### config.mk
export PLATFORM = asap7
export DESIGN_NAME = sensor_frontend
export DESIGN_NICKNAME = d
export VERILOG_FILES = /design/src/rtl/sensor_frontend.sv
export SDC_FILE = /design/constraint.sdc
export NUM_CORES = 1
export LEC_CHECK = 0
export BUFFER_PORTS_ARGS = -buffer_cell BUFx2_ASAP7_75t_R
export CAP_MARGIN = 20
export CORE_MARGIN = 2
export CORE_UTILIZATION = 51
export CORNER = BC
export DETAILED_ROUTE_END_ITERATION = 8
export GPL_TIMING_DRIVEN = 0
export PLACE_DENSITY = 0.75
export SYNTH_ARGS = -nofsm -noshare
export SYNTH_HDL_FRONTEND = slang
export SYNTH_SLANG_ARGS = --single-unit
### constraint.sdc
# times in ps, capacitances in fF
create_clock -name clk -period 150 [get_ports clk]
set_input_delay 15 -clock clk [delete_from_list [all_inputs] [get_ports clk]]
set_output_delay 15 -clock clk [all_outputs]
set_load 5 [all_outputs]
### src/rtl/sensor_frontend.sv
// Sensor front end: synchronizes and debounces the contact/alarm lines and
// turns the temperature sample stream into the 2-bit ST climate code.
module sensor_frontend #(
  parameter int DEBOUNCE_CYCLES  = 4,
  parameter int FA_ASSERT_CYCLES = 2,
  parameter int T_LOW            = 18,
  parameter int T_HIGH           = 30,
  parameter int HYST             = 2
) (
  input  logic       clk,
  input  logic       rst,
  input  logic       raw_fd,
  input  logic       raw_rd,
  input  logic       raw_w,
  input  logic       raw_fa,
  input  logic [7:0] temp_in,
  input  logic       temp_valid,
  output logic       SFD,
  output logic       SRD,
  output logic       SW,
  output logic       SFA,
  output logic [1:0] ST,
  output logic       change
);

  localparam int CW = (DEBOUNCE_CYCLES > 8) ? $clog2(DEBOUNCE_CYCLES) : 3;
  localparam logic [CW-1:0] LIM_DB    = CW'(DEBOUNCE_CYCLES - 1);
  localparam logic [CW-1:0] LIM_FA_ON = CW'(FA_ASSERT_CYCLES - 1);

  localparam logic [7:0] TH_LOW     = 8'(T_LOW);
  localparam logic [7:0] TH_HIGH    = 8'(T_HIGH);
  localparam logic [7:0] TH_LOW_UP  = 8'(T_LOW + HYST);
  localparam logic [7:0] TH_HIGH_DN = 8'(T_HIGH - HYST);

  localparam logic [1:0] ST_COMFORT = 2'b00;
  localparam logic [1:0] ST_COLD    = 2'b01;
  localparam logic [1:0] ST_HOT     = 2'b11;

  // Channel index: 0 front door, 1 rear door, 2 window, 3 fire alarm.
  logic [3:0]          raw_vec;
  logic [3:0]          s1_q, s2_q;
  logic [3:0]          deb_q, deb_d;
  logic [3:0][CW-1:0]  cnt_q, cnt_d;
  logic [3:0][CW-1:0]  lim;
  logic [1:0]          st_q, st_d;
  logic                change_q, change_d;

  assign raw_vec = {raw_fa, raw_w, raw_rd, raw_fd};

  // Fire asserts after FA_ASSERT_CYCLES samples but clears only after the
  // full debounce window, so an alarm is reported fast and dropped slowly.
  always_comb begin
    lim[0] = LIM_DB;
    lim[1] = LIM_DB;
    lim[2] = LIM_DB;
    lim[3] = deb_q[3] ? LIM_DB : LIM_FA_ON;
  end

  always_comb begin
    deb_d = deb_q;
    cnt_d = '0;
    for (int i = 0; i < 4; i++) begin
      if (s2_q[i] != deb_q[i]) begin
        if (cnt_q[i] == lim[i]) begin
          deb_d[i] = s2_q[i];
        end else begin
          cnt_d[i] = cnt_q[i] + 1'b1;
        end
      end
    end
  end

  // temp_valid is a valid-only qualifier (no ready): the sample is consumed
  // on every edge where it is high; the encoding 2'b10 falls into COMFORT.
  always_comb begin
    st_d = st_q;
    if (temp_valid) begin
      case (st_q)
        ST_COLD: begin
          if (temp_in > TH_HIGH)         st_d = ST_HOT;
          else if (temp_in >= TH_LOW_UP) st_d = ST_COMFORT;
          else                           st_d = ST_COLD;
        end
        ST_HOT: begin
          if (temp_in < TH_LOW)           st_d = ST_COLD;
          else if (temp_in <= TH_HIGH_DN) st_d = ST_COMFORT;
          else                            st_d = ST_HOT;
        end
        default: begin
          if (temp_in < TH_LOW)       st_d = ST_COLD;
          else if (temp_in > TH_HIGH) st_d = ST_HOT;
          else                        st_d = ST_COMFORT;
        end
      endcase
    end
  end

  assign change_d = ({deb_d, st_d} != {deb_q, st_q});

  always_ff @(posedge clk or negedge rst) begin
    if (!rst) begin
      s1_q     <= '0;
      s2_q     <= '0;
      deb_q    <= '0;
      cnt_q    <= '0;
      st_q     <= ST_COMFORT;
      change_q <= 1'b0;
    end else begin
      s1_q     <= raw_vec;
      s2_q     <= s1_q;
      deb_q    <= deb_d;
      cnt_q    <= cnt_d;
      st_q     <= st_d;
      change_q <= change_d;
    end
  end

  assign SFD    = deb_q[0];
  assign SRD    = deb_q[1];
  assign SW     = deb_q[2];
  assign SFA    = deb_q[3];
  assign ST     = st_q;
  assign change = change_q;

endmodule

==> results of run 1 <==
final cells by class:
cell class,instances,area [µm²]
Tie cell,27,1.18
Clock buffer,4,0.452
Multi-Input combinational cell,66,7.44
Tap cell,42,1.22
Inverter,22,1.02
Sequential cell,27,10.2
Timing Repair Buffer,45,3.54
Fill cell,172,8.89
registers in the layout (all words and copies together) (netlist names):
signal  flops
cnt_q      12
deb_q       4
s1_q        4
s2_q        4
ST          2
change      1
final timing paths:
check | start | to | slack [ps] | cells after the start
setup / recovery | ST[0]$_DFF_PN0_ | change$_DFF_PN0_ | -12 | 5
hold / removal | rst | change$_DFF_PN0_ | 4 | 4
setup reg to reg | ST[0]$_DFF_PN0_ | change$_DFF_PN0_ | -12 | 5
hold reg to reg | s1_q[1]$_DFF_PN0_ | s2_q[1]$_DFF_PN0_ | 31 | 1
max in group asynchronous | rst | s1_q[0]$_DFF_PN0_ | 92 | 5
min in group clk | temp_valid | change$_DFF_PN0_ | 5 | 3
critical path, delay by kind of cell (launching register included):
family / cells / cell delay, ps
buf+inv: 1 / 11
flops: 1 / 56
compound gates: 3 / 55
simple gates: 1 / 30
logic make-up (layout without fill, tap and decap cells):
| logic type | Yosys count | count (layout) |
|---|---|---|
| XOR/XNOR | 10 | 10 |
| buffers and inverters | 22 | 71 |
| other | 1 | 27 |
| flip-flops | 27 | 27 |
| adder cells (fa/ha/maj) | 1 | 1 |
| AO/OA/AOI/OAI | 21 | 21 |
| AND/OR/NAND/NOR | 34 | 34 |
cell usage after synthesis, drive strengths merged:
master,number,area share (%)
AND2,7,3.3
AND3,9,4.2
AND4,1,0.62
AO21,3,1.4
AO211,1,1.2
AO32,1,0.62
AO33,1,0.78
AOI21,4,2.5
AOI211,1,0.94
DFFASRHQN,27,55
INV,22,5.2
MAJ,1,0.70
NAND2,2,0.94
NOR2,8,3.7
NOR3,1,0.86
OA21,1,0.55
OA211,8,5.0
OAI22,1,0.78
OR2,1,0.47
OR3,2,0.94
OR4,3,1.6
TIEHI,1,0.23
XNOR2,2,1.7
XOR2,8,6.9
per-stage QoR:
step           cells  utilization [%]  TNS, ps
2_1_floorplan    142                -    -6.73
3_3_place_gp     205             66.5    -12.3
3_5_place_dp     205             66.5    -15.4
4_1_cts          230             72.7    -11.5
5_1_grt          233             73.8    -23.4
6_report         233             73.8    -13.0
repair_timing:
item / CTS / global route
gates resized for setup: 4 / 6
hold buffers: 17 / 0
pin swaps: 1 / 0
endpoints found under the hold margin: 33 / 0
setup endpoints to repair: 3 / 4
setup buffers: 4 / 3
power groups by stage:
| stage | Sequential, mW | Combinational [mW] | Clock (mW) |
|---|---|---|---|
| 2_1_floorplan | 0.366 | 0.276 | 0 |
| 3_5_place_dp | 0.373 | 0.340 | 0 |
| 3_3_place_gp | 0.370 | 0.334 | 0 |
| 4_1_cts | 0.364 | 0.371 | 0.154 |
| 5_1_grt | 0.368 | 0.396 | 0.162 |
| 6_report | 0.363 | 0.380 | 0.152 |
metal layers:
layer	part of all wire [%]	vias to the layer above	GRT usage, %	routed length, µm
M7	0	-	0	0
M6	0	0	0	0
M5	9.9	0	2.67	33
M4	7.5	29	1.50	25
M3	49	81	8.01	163
M2	33	734	7.98	109
M1	-	505	-	-
placed cells by master (no fill, tap or decap), drive strengths merged:
master,netlist,routed
AOI21,4,4
XOR2,8,8
NOR2,8,8
AO32,1,1
AO21,3,3
AO33,1,1
MAJ,1,1
TIEHI,1,27
OR2,1,1
AND3,9,9
DFFASRHQN,27,27
INV,22,22
BUF,0,49
NAND2,2,2
AO211,1,1
AOI211,1,1
XNOR2,2,2
NOR3,1,1
AND4,1,1
OA21,1,1
OA211,8,8
OR4,3,3
AND2,7,7
OR3,2,2
OAI22,1,1
==> flow_summary.ini, run 1 <==
[outcome]
status = complete, but fails checks
violations = negative setup slack

[timing]
setup_viol = 2
final.setup.worst_slack_ps = -12.4
rsz0062_at_grt = true
fin_hold_ws_ps = 4.24
worstMarginPinSlew_ps = 69.8
finalHoldViolations = 0
fmax_mhz = 6160
finalCriticalPeriod_ps = 162
fin_skew_ps = 4.01
period_share_pct = 108
relSlewSlack_pct = 78.2
final_max_slew_viol_count = 0

[power]
seqPwrFrac_pct = 40.6
netSwitchingFraction_pct = 35.0
peakVddDrop_mv = 11.8
p_leak_nw = 12.4
combPwrFrac_pct = 42.5
finalPower_uw = 895
clockPowerShare_pct = 17.0
p_per_area_nw_per_um2 = 35700
intPower_uw = 581
p_sw_uw = 313

[synth]
synth_simple_gate_area_share_pct = 16.7
synth_cell_types = 24
syn_area_um2 = 18.7
yosysSeqAreaShare_pct = 54.8
synth_compound_area_share_pct = 13.8
avgSynthCellArea_um2 = 0.161
synth_comb_area_leader = simple AND/OR/NAND/NOR gates
yosys_warnings = 1
synth-adder-area-share_pct = 0.703
ys_ff_latch = 27
synth-xor-area-share_pct = 8.59
synth_cells = 116

[global_route]
gr-total-overflow = 0
grt_pass1_vias = 1273
grt_max_degree = 23
grt_pass1_wl_um = 547
grt_util_all_layers_pct = 4.10

[critical_path]
criticalPathCategory = reg2reg
worstPathRequired_ps = 177
max_stage_delay_ps = 56
crit_arrival_ps = 189
cp-start-kind = flip-flop
cp-end-kind = flip-flop
worstPathMaxFanout = 4
crit_path_top_delay_cell = DFFASRHQNx1
path_cells = AOI211x1 -> OR4x1 -> INVx1 -> OA211x2 -> AO211x2

[final_layout]
fin_nets = 207
antenna-diode-count = 0
drive_gt1_share_pct = 43.5
finalInstanceArea_um2 = 25.1
area_growth_pct = 34.3

[die]
coreArea_um2 = 34.0
ios = 22
die_area_um2 = 101
die_h_um = 10.1
die_w_um = 10.1
initial_core_util_pct = 55.0
num_rows = 21

[clocking]
cts.sinks = 27
cts.path.max_buffers = 2
numCtsBuffers = 3
cts.clk_slew.worst_paths_ps = 31
cts_root_buf = BUFx2
cts_tree = built
cts_max_level = 1
clk_latency_ps = 37

[placed_design]
dpl_cell_area_um2 = 22.6
gp_congestion = 0.493
dp_hpwl_um = 248
place_ws_ps = -15.4
portBuffers = 21

[run]
max_cap_violations = 0

[route]
post-route-drc-count = 0
vias_per_cell = 5.79
drtAntennaViolNets = 0
wl_per_cell_um = 1.43
wl_um = 333
num_vias = 1349
drt_iter0_markers = 36
firstDrtPassIters = 2

[min_path]
hold_path_class = in2async
Note: power is estimated with default switching activity, not from simulation.
==> run 2, diff against run 1 <==
--- a/config.mk
+++ b/config.mk
@@ -8,11 +8,11 @@
 export BUFFER_PORTS_ARGS = -buffer_cell BUFx2_ASAP7_75t_R
 export CAP_MARGIN = 20
 export CORE_MARGIN = 2
-export CORE_UTILIZATION = 51
+export CORE_UTILIZATION = 56
 export CORNER = BC
 export DETAILED_ROUTE_END_ITERATION = 8
 export GPL_TIMING_DRIVEN = 0
-export PLACE_DENSITY = 0.75
+export PLACE_DENSITY = 0.78
 export SYNTH_ARGS = -nofsm -noshare
 export SYNTH_HDL_FRONTEND = slang
 export SYNTH_SLANG_ARGS = --single-unit
==> constraint.sdc (replaced) <==
# times in ps, capacitances in fF
create_clock -name clk -period 180 [get_ports clk]
set_input_delay 18 -clock clk [delete_from_list [all_inputs] [get_ports clk]]
set_output_delay 18 -clock clk [all_outputs]
set_load 5 [all_outputs]
==> run 2 against run 1 <==
Effect of this change:
- the run now ends clean
- die area is 5.4% lower
- sequential share of layout area up 2.2 points
- sequential power shrank 16%
- clock-buffer cell count did not move
- critical path depth unchanged
- combinational power shrank 25%
- hold slack worse by 2.8 ps
- maximum frequency down 6.0%
- register-to-register slack improved by 20 ps
- clock skew shrank 0.80 ps
- critical path type unchanged
- highest routed layer unchanged
==> flow_summary.ini, run 2 (synthesis gave the netlist of run 1 again) <==
[timing]
finalCriticalPeriod_ps = 173
period_share_pct = 96.0
final_max_slew_viol_count = 0
rsz0062_at_grt = false
final.setup.worst_slack_ps = 7.14
relSlewSlack_pct = 73.6
fmax_mhz = 5780
worstMarginPinSlew_ps = 84.6
fin_skew_ps = 3.22
finalSetupTns_ps = 0
fin_hold_ws_ps = 1.43
finalHoldViolations = 0
setup_viol = 0

[final_layout]
area_growth_pct = 27.6
largest_register = cnt_q
largest_reg_flops = 12
fin_nets = 197
layout_commonest_cell = BUFx2
finalInstanceArea_um2 = 23.8
final_cell_mix = BUFx2, DFFASRHQNx1, TIEHIx1, INVx1, AND3x1
antenna-diode-count = 0
drive_gt1_share_pct = 38.7

[power]
p_sw_uw = 249
p_per_area_nw_per_um2 = 28700
clockPowerShare_pct = 13.6
combPwrFrac_pct = 41.9
seqPwrFrac_pct = 44.5
intPower_uw = 435
p_leak_nw = 11.0
peakVddDrop_mv = 18.2
finalPower_uw = 684
netSwitchingFraction_pct = 36.3

[global_route]
gr-total-overflow = 0
grt_pass1_wl_um = 507
grt_max_degree = 28
grt_util_all_layers_pct = 3.89
grt_pass1_vias = 1147

[critical_path]
worstPathRequired_ps = 207
crit_arrival_ps = 200
worstPathMaxFanout = 5
worstReg2RegStart = ST[0]$_DFF_PN0_
criticalPathCategory = reg2reg
cp-start-kind = flip-flop
cp-end-kind = flip-flop
reg2reg_slack_ps = 7
crit_path_top_delay_cell = DFFASRHQNx1
crit_path_start = ST[0]$_DFF_PN0_
path_cells = AOI211x1 -> OR4x1 -> INVx1 -> OA211x2 -> AO211x2
max_stage_delay_ps = 60

[clocking]
cts.path.max_buffers = 2
cts_root_buf = BUFx2
ctsResizeCount = 0
cts.clk_slew.worst_paths_ps = 30
cts.sinks = 27
cts_tree = built
numCtsBuffers = 3
clk_latency_ps = 37
cts_max_level = 1
cts_setup_buffers = 0
cts_hold_buffers = 10

[placed_design]
place_ws_ps = 9.47
dp_hpwl_um = 239
gp_congestion = 0.511
dpl_cell_area_um2 = 22.5
portBuffers = 21

[route]
drtAntennaViolNets = 0
post-route-drc-count = 0
wl_um = 309
wl_m2_um = 109
drt_iter0_markers = 24
highest_layer = M5
firstDrtPassIters = 4
num_vias = 1222
wl_m4_um = 22
m3WireLength_um = 158
wl_per_cell_um = 1.40
vias_per_cell = 5.53

[die]
ios = 22
die_w_um = 9.78
coreArea_um2 = 30.6
num_rows = 20
die_h_um = 9.78
die_area_um2 = 95.6
initial_core_util_pct = 61.0

[run]
max_cap_violations = 0

[min_path]
hold_path_class = in2reg
worstHoldStart = raw_fd

[outcome]
status = finished, final reports clean
-- run 2: cell count changes in the layout (fill, tap and decap cells not counted), moves of 2 or more --
cell    previous run  this run
INVx1             19        22
BUFx3              8         0
INVx2              2         0
BUFx6f             2         0
-- run 2: final cells by class --
cell class              count  area (µm²)
clock buffers               4       0.292
fillers                   150        6.79
inverters                  22       0.962
multi-input cells          66        7.44
flip-flops and latches     27        10.2
well taps                  40        1.17
tie cells                  27        1.18
repair buffers             35        2.55
-- run 2: power groups by stage --
stage	registers [mW]	logic (mW)	clock network, mW
6_report	0.305	0.286	0.0929
5_1_grt	0.308	0.300	0.101
4_1_cts	0.305	0.287	0.0946
3_5_place_dp	0.311	0.281	0
3_3_place_gp	0.309	0.277	0
2_1_floorplan	0.305	0.231	0
-- run 2: path summary, 6_finish.rpt --
path | to | depth (start not counted)
setup / recovery | change$_DFF_PN0_ | 5
hold / removal | s1_q[0]$_DFF_PN0_ | 3
setup reg to reg | change$_DFF_PN0_ | 5
hold reg to reg | s2_q[3]$_DFF_PN0_ | 1
max in group asynchronous | ST[0]$_DFF_PN0_ | 3
min in group asynchronous | cnt_q[4]$_DFF_PN0_ | 3
-- run 2: layer usage --
layer	vias up	track usage [%]
M6	0	0
M4	16	1.49
M1	485	-
M5	0	2.13
M3	57	7.48
M7	-	0
M2	664	7.97
-- run 2: stage by stage --
stage | utilization (%) | instances
after floorplan | - | 142
final | 77.8 | 221
after detailed placement | 73.5 | 203
after global placement | 73.5 | 203
after CTS | 76.9 | 217
after global routing | 77.8 | 221
-- run 2: worst max-delay path: cells and delay by family (launching register included) --
kind                   cells  cell delay [ps]
AO/OA/AOI/OAI              3               60
buffers and inverters      1               10
flip-flops                 1               60
AND/OR/NAND/NOR            1               32
==> run 3, diff against run 2 <==
--- a/config.mk
+++ b/config.mk
@@ -10,6 +10,7 @@
 export CORE_MARGIN = 2
 export CORE_UTILIZATION = 56
 export CORNER = BC
+export CTS_CLUSTER_DIAMETER = 5
 export DETAILED_ROUTE_END_ITERATION = 8
 export GPL_TIMING_DRIVEN = 0
 export PLACE_DENSITY = 0.78
==> constraint.sdc (replaced) <==
# times in ps, capacitances in fF
create_clock -name clk -period 180 [get_ports clk]
set_input_delay 9 -clock clk [delete_from_list [all_inputs] [get_ports clk]]
set_output_delay 9 -clock clk [all_outputs]
set_load 5 [all_outputs]
==> run 3 against run 2 <==
Effect of this change:
- sequential power about the same
- first-iteration DRC count up 63%
- hold slack better by 1.3 ps
- die area unchanged
- maximum frequency is 0.17% lower
- setup slack worse by 0.30 ps
- clock power rose by 0.5%
==> flow_summary.ini, run 3 (synthesis gave the netlist of run 1 again) <==
[placed_design]
portBuffers = 21
place_ws_ps = 9.47
dp_hpwl_um = 239
gp_congestion = 0.511

[clocking]
cts_root_buf = BUFx2
numCtsBuffers = 3
cts.path.max_buffers = 2
clk_latency_ps = 37
cts.clk_slew.worst_paths_ps = 30
cts.sinks = 27
cts_setup_buffers = 0
cts_max_level = 1
cts_tree = built

[global_route]
gr-total-overflow = 0
grt_max_degree = 28
grt_pass1_wl_um = 525
grt_util_all_layers_pct = 4.06
grt_pass1_vias = 1182

[critical_path]
criticalPathCategory = reg2reg
cp-start-kind = flip-flop
reg2reg_slack_ps = 7
worstPathRequired_ps = 207
crit_arrival_ps = 200
reg2reg_depth = 5
worstPathMaxFanout = 5
worstReg2RegStart = ST[0]$_DFF_PN0_
r2r_end = change$_DFF_PN0_
cp-end-kind = flip-flop

[die]
initial_core_util_pct = 61.0
die_h_um = 9.78
die_area_um2 = 95.6
ios = 22
coreArea_um2 = 30.6
num_rows = 20
die_w_um = 9.78

[route]
firstDrtPassIters = 4
wl_per_cell_um = 1.38
vias_per_cell = 5.58
drtAntennaViolNets = 0
post-route-drc-count = 0
wl_um = 308
num_vias = 1244
drt_iter0_markers = 39

[run]
max_cap_violations = 0

[min_path]
worstHoldStart = temp_valid
worstHoldPathCells = 4
hold_path_class = in2reg
min_to = ST[0]$_DFF_PN0_

[final_layout]
drive_gt1_share_pct = 39.3
area_growth_pct = 28.3
final_cell_mix = BUFx2, DFFASRHQNx1, TIEHIx1, INVx1, AND3x1
layout_commonest_cell = BUFx2
largest_register = cnt_q
antenna-diode-count = 0
largest_reg_flops = 12
fin_nets = 199

[timing]
finalSetupTns_ps = 0
final_max_slew_viol_count = 0
final.setup.worst_slack_ps = 6.84
fin_skew_ps = 3.27
relSlewSlack_pct = 74.1
finalCriticalPeriod_ps = 173
period_share_pct = 96.2
rsz0062_at_grt = false
worstMarginPinSlew_ps = 83.0
setup_viol = 0
finalHoldViolations = 0
fmax_mhz = 5770

[power]
p_leak_nw = 11.1
peakVddDrop_mv = 18.2
p_per_area_nw_per_um2 = 28600

[outcome]
status = finished, final reports clean
## run 3: cell types whose count changed in the layout (fill, tap and decap cells not counted), sizes merged
cell / previous run / this run
BUF: 39 / 41
## run 3: report_power, final
group / leakage [nW] / switching [mW] / internal [mW]
Combinational: 7.86 / 0.134 / 0.153
Sequential: 3.10 / 0.0515 / 0.253
Clock: 0.174 / 0.0634 / 0.0299
Total: 11.1 / 0.249 / 0.436
## run 3: repair_timing
item / CTS / global route
setup endpoints to repair: 0 / 0
hold buffers: 16 / 0
gates resized for setup: 0 / 0
endpoints found under the hold margin: 33 / 0
## run 3: layout make-up
cell class	count	area [µm²]
Fill cell	152	6.65
Clock buffer	4	0.292
Multi-Input combinational cell	66	7.44
Inverter	22	0.962
Timing Repair Buffer	37	2.70
Sequential cell	27	10.2
Tap cell	40	1.17
Tie cell	27	1.18
## run 3: through the flow
step | total power [mW] | util, % | area [µm²] | instances | hold WS (ps)
2_1_floorplan | 0.536 | - | 19.8 | 142 | -7.90
3_3_place_gp | 0.586 | 73.5 | 22.5 | 203 | 10.1
3_5_place_dp | 0.592 | 73.5 | 22.5 | 203 | 10.1
4_1_cts | 0.689 | 78.3 | 24.0 | 223 | 2.01
5_1_grt | 0.711 | 78.3 | 24.0 | 223 | 0.912
6_report | 0.685 | 78.3 | 24.0 | 223 | 2.75
## run 3: critical path: stages, from the launching register on
cell and delay [ps]:
DFFASRHQNx1 60, AOI211x1 21, OR4x1 32, INVx1 10
OA211x2 21, AO211x2 18
## run 3: how the worst max path moves through the flow
stage | from | end | cells after the start
final | ST[0]$_DFF_PN0_ | change$_DFF_PN0_ | 5
after global routing | ST[0]$_DFF_PN0_ | change$_DFF_PN0_ | 5
after CTS | ST[0]$_DFF_PN0_ | change$_DFF_PN0_ | 5
after detailed placement | ST[0]$_DFF_PN0_ | change$_DFF_PN0_ | 5
after global placement | ST[0]$_DFF_PN0_ | change$_DFF_PN0_ | 5
after floorplan | deb_q[3]$_DFF_PN0_ | change$_DFF_PN0_ | 5
## run 3: routing by layer
layer | share of wire, % | up-vias | track usage (%) | routed length, µm
M6 | 0 | 0 | 0 | 0
M3 | 51 | 58 | 7.82 | 157
M4 | 7.5 | 16 | 1.57 | 23
M5 | 6.2 | 0 | 2.26 | 19
M7 | 0 | - | 0 | 0
M1 | - | 489 | - | -
M2 | 35 | 681 | 8.27 | 107
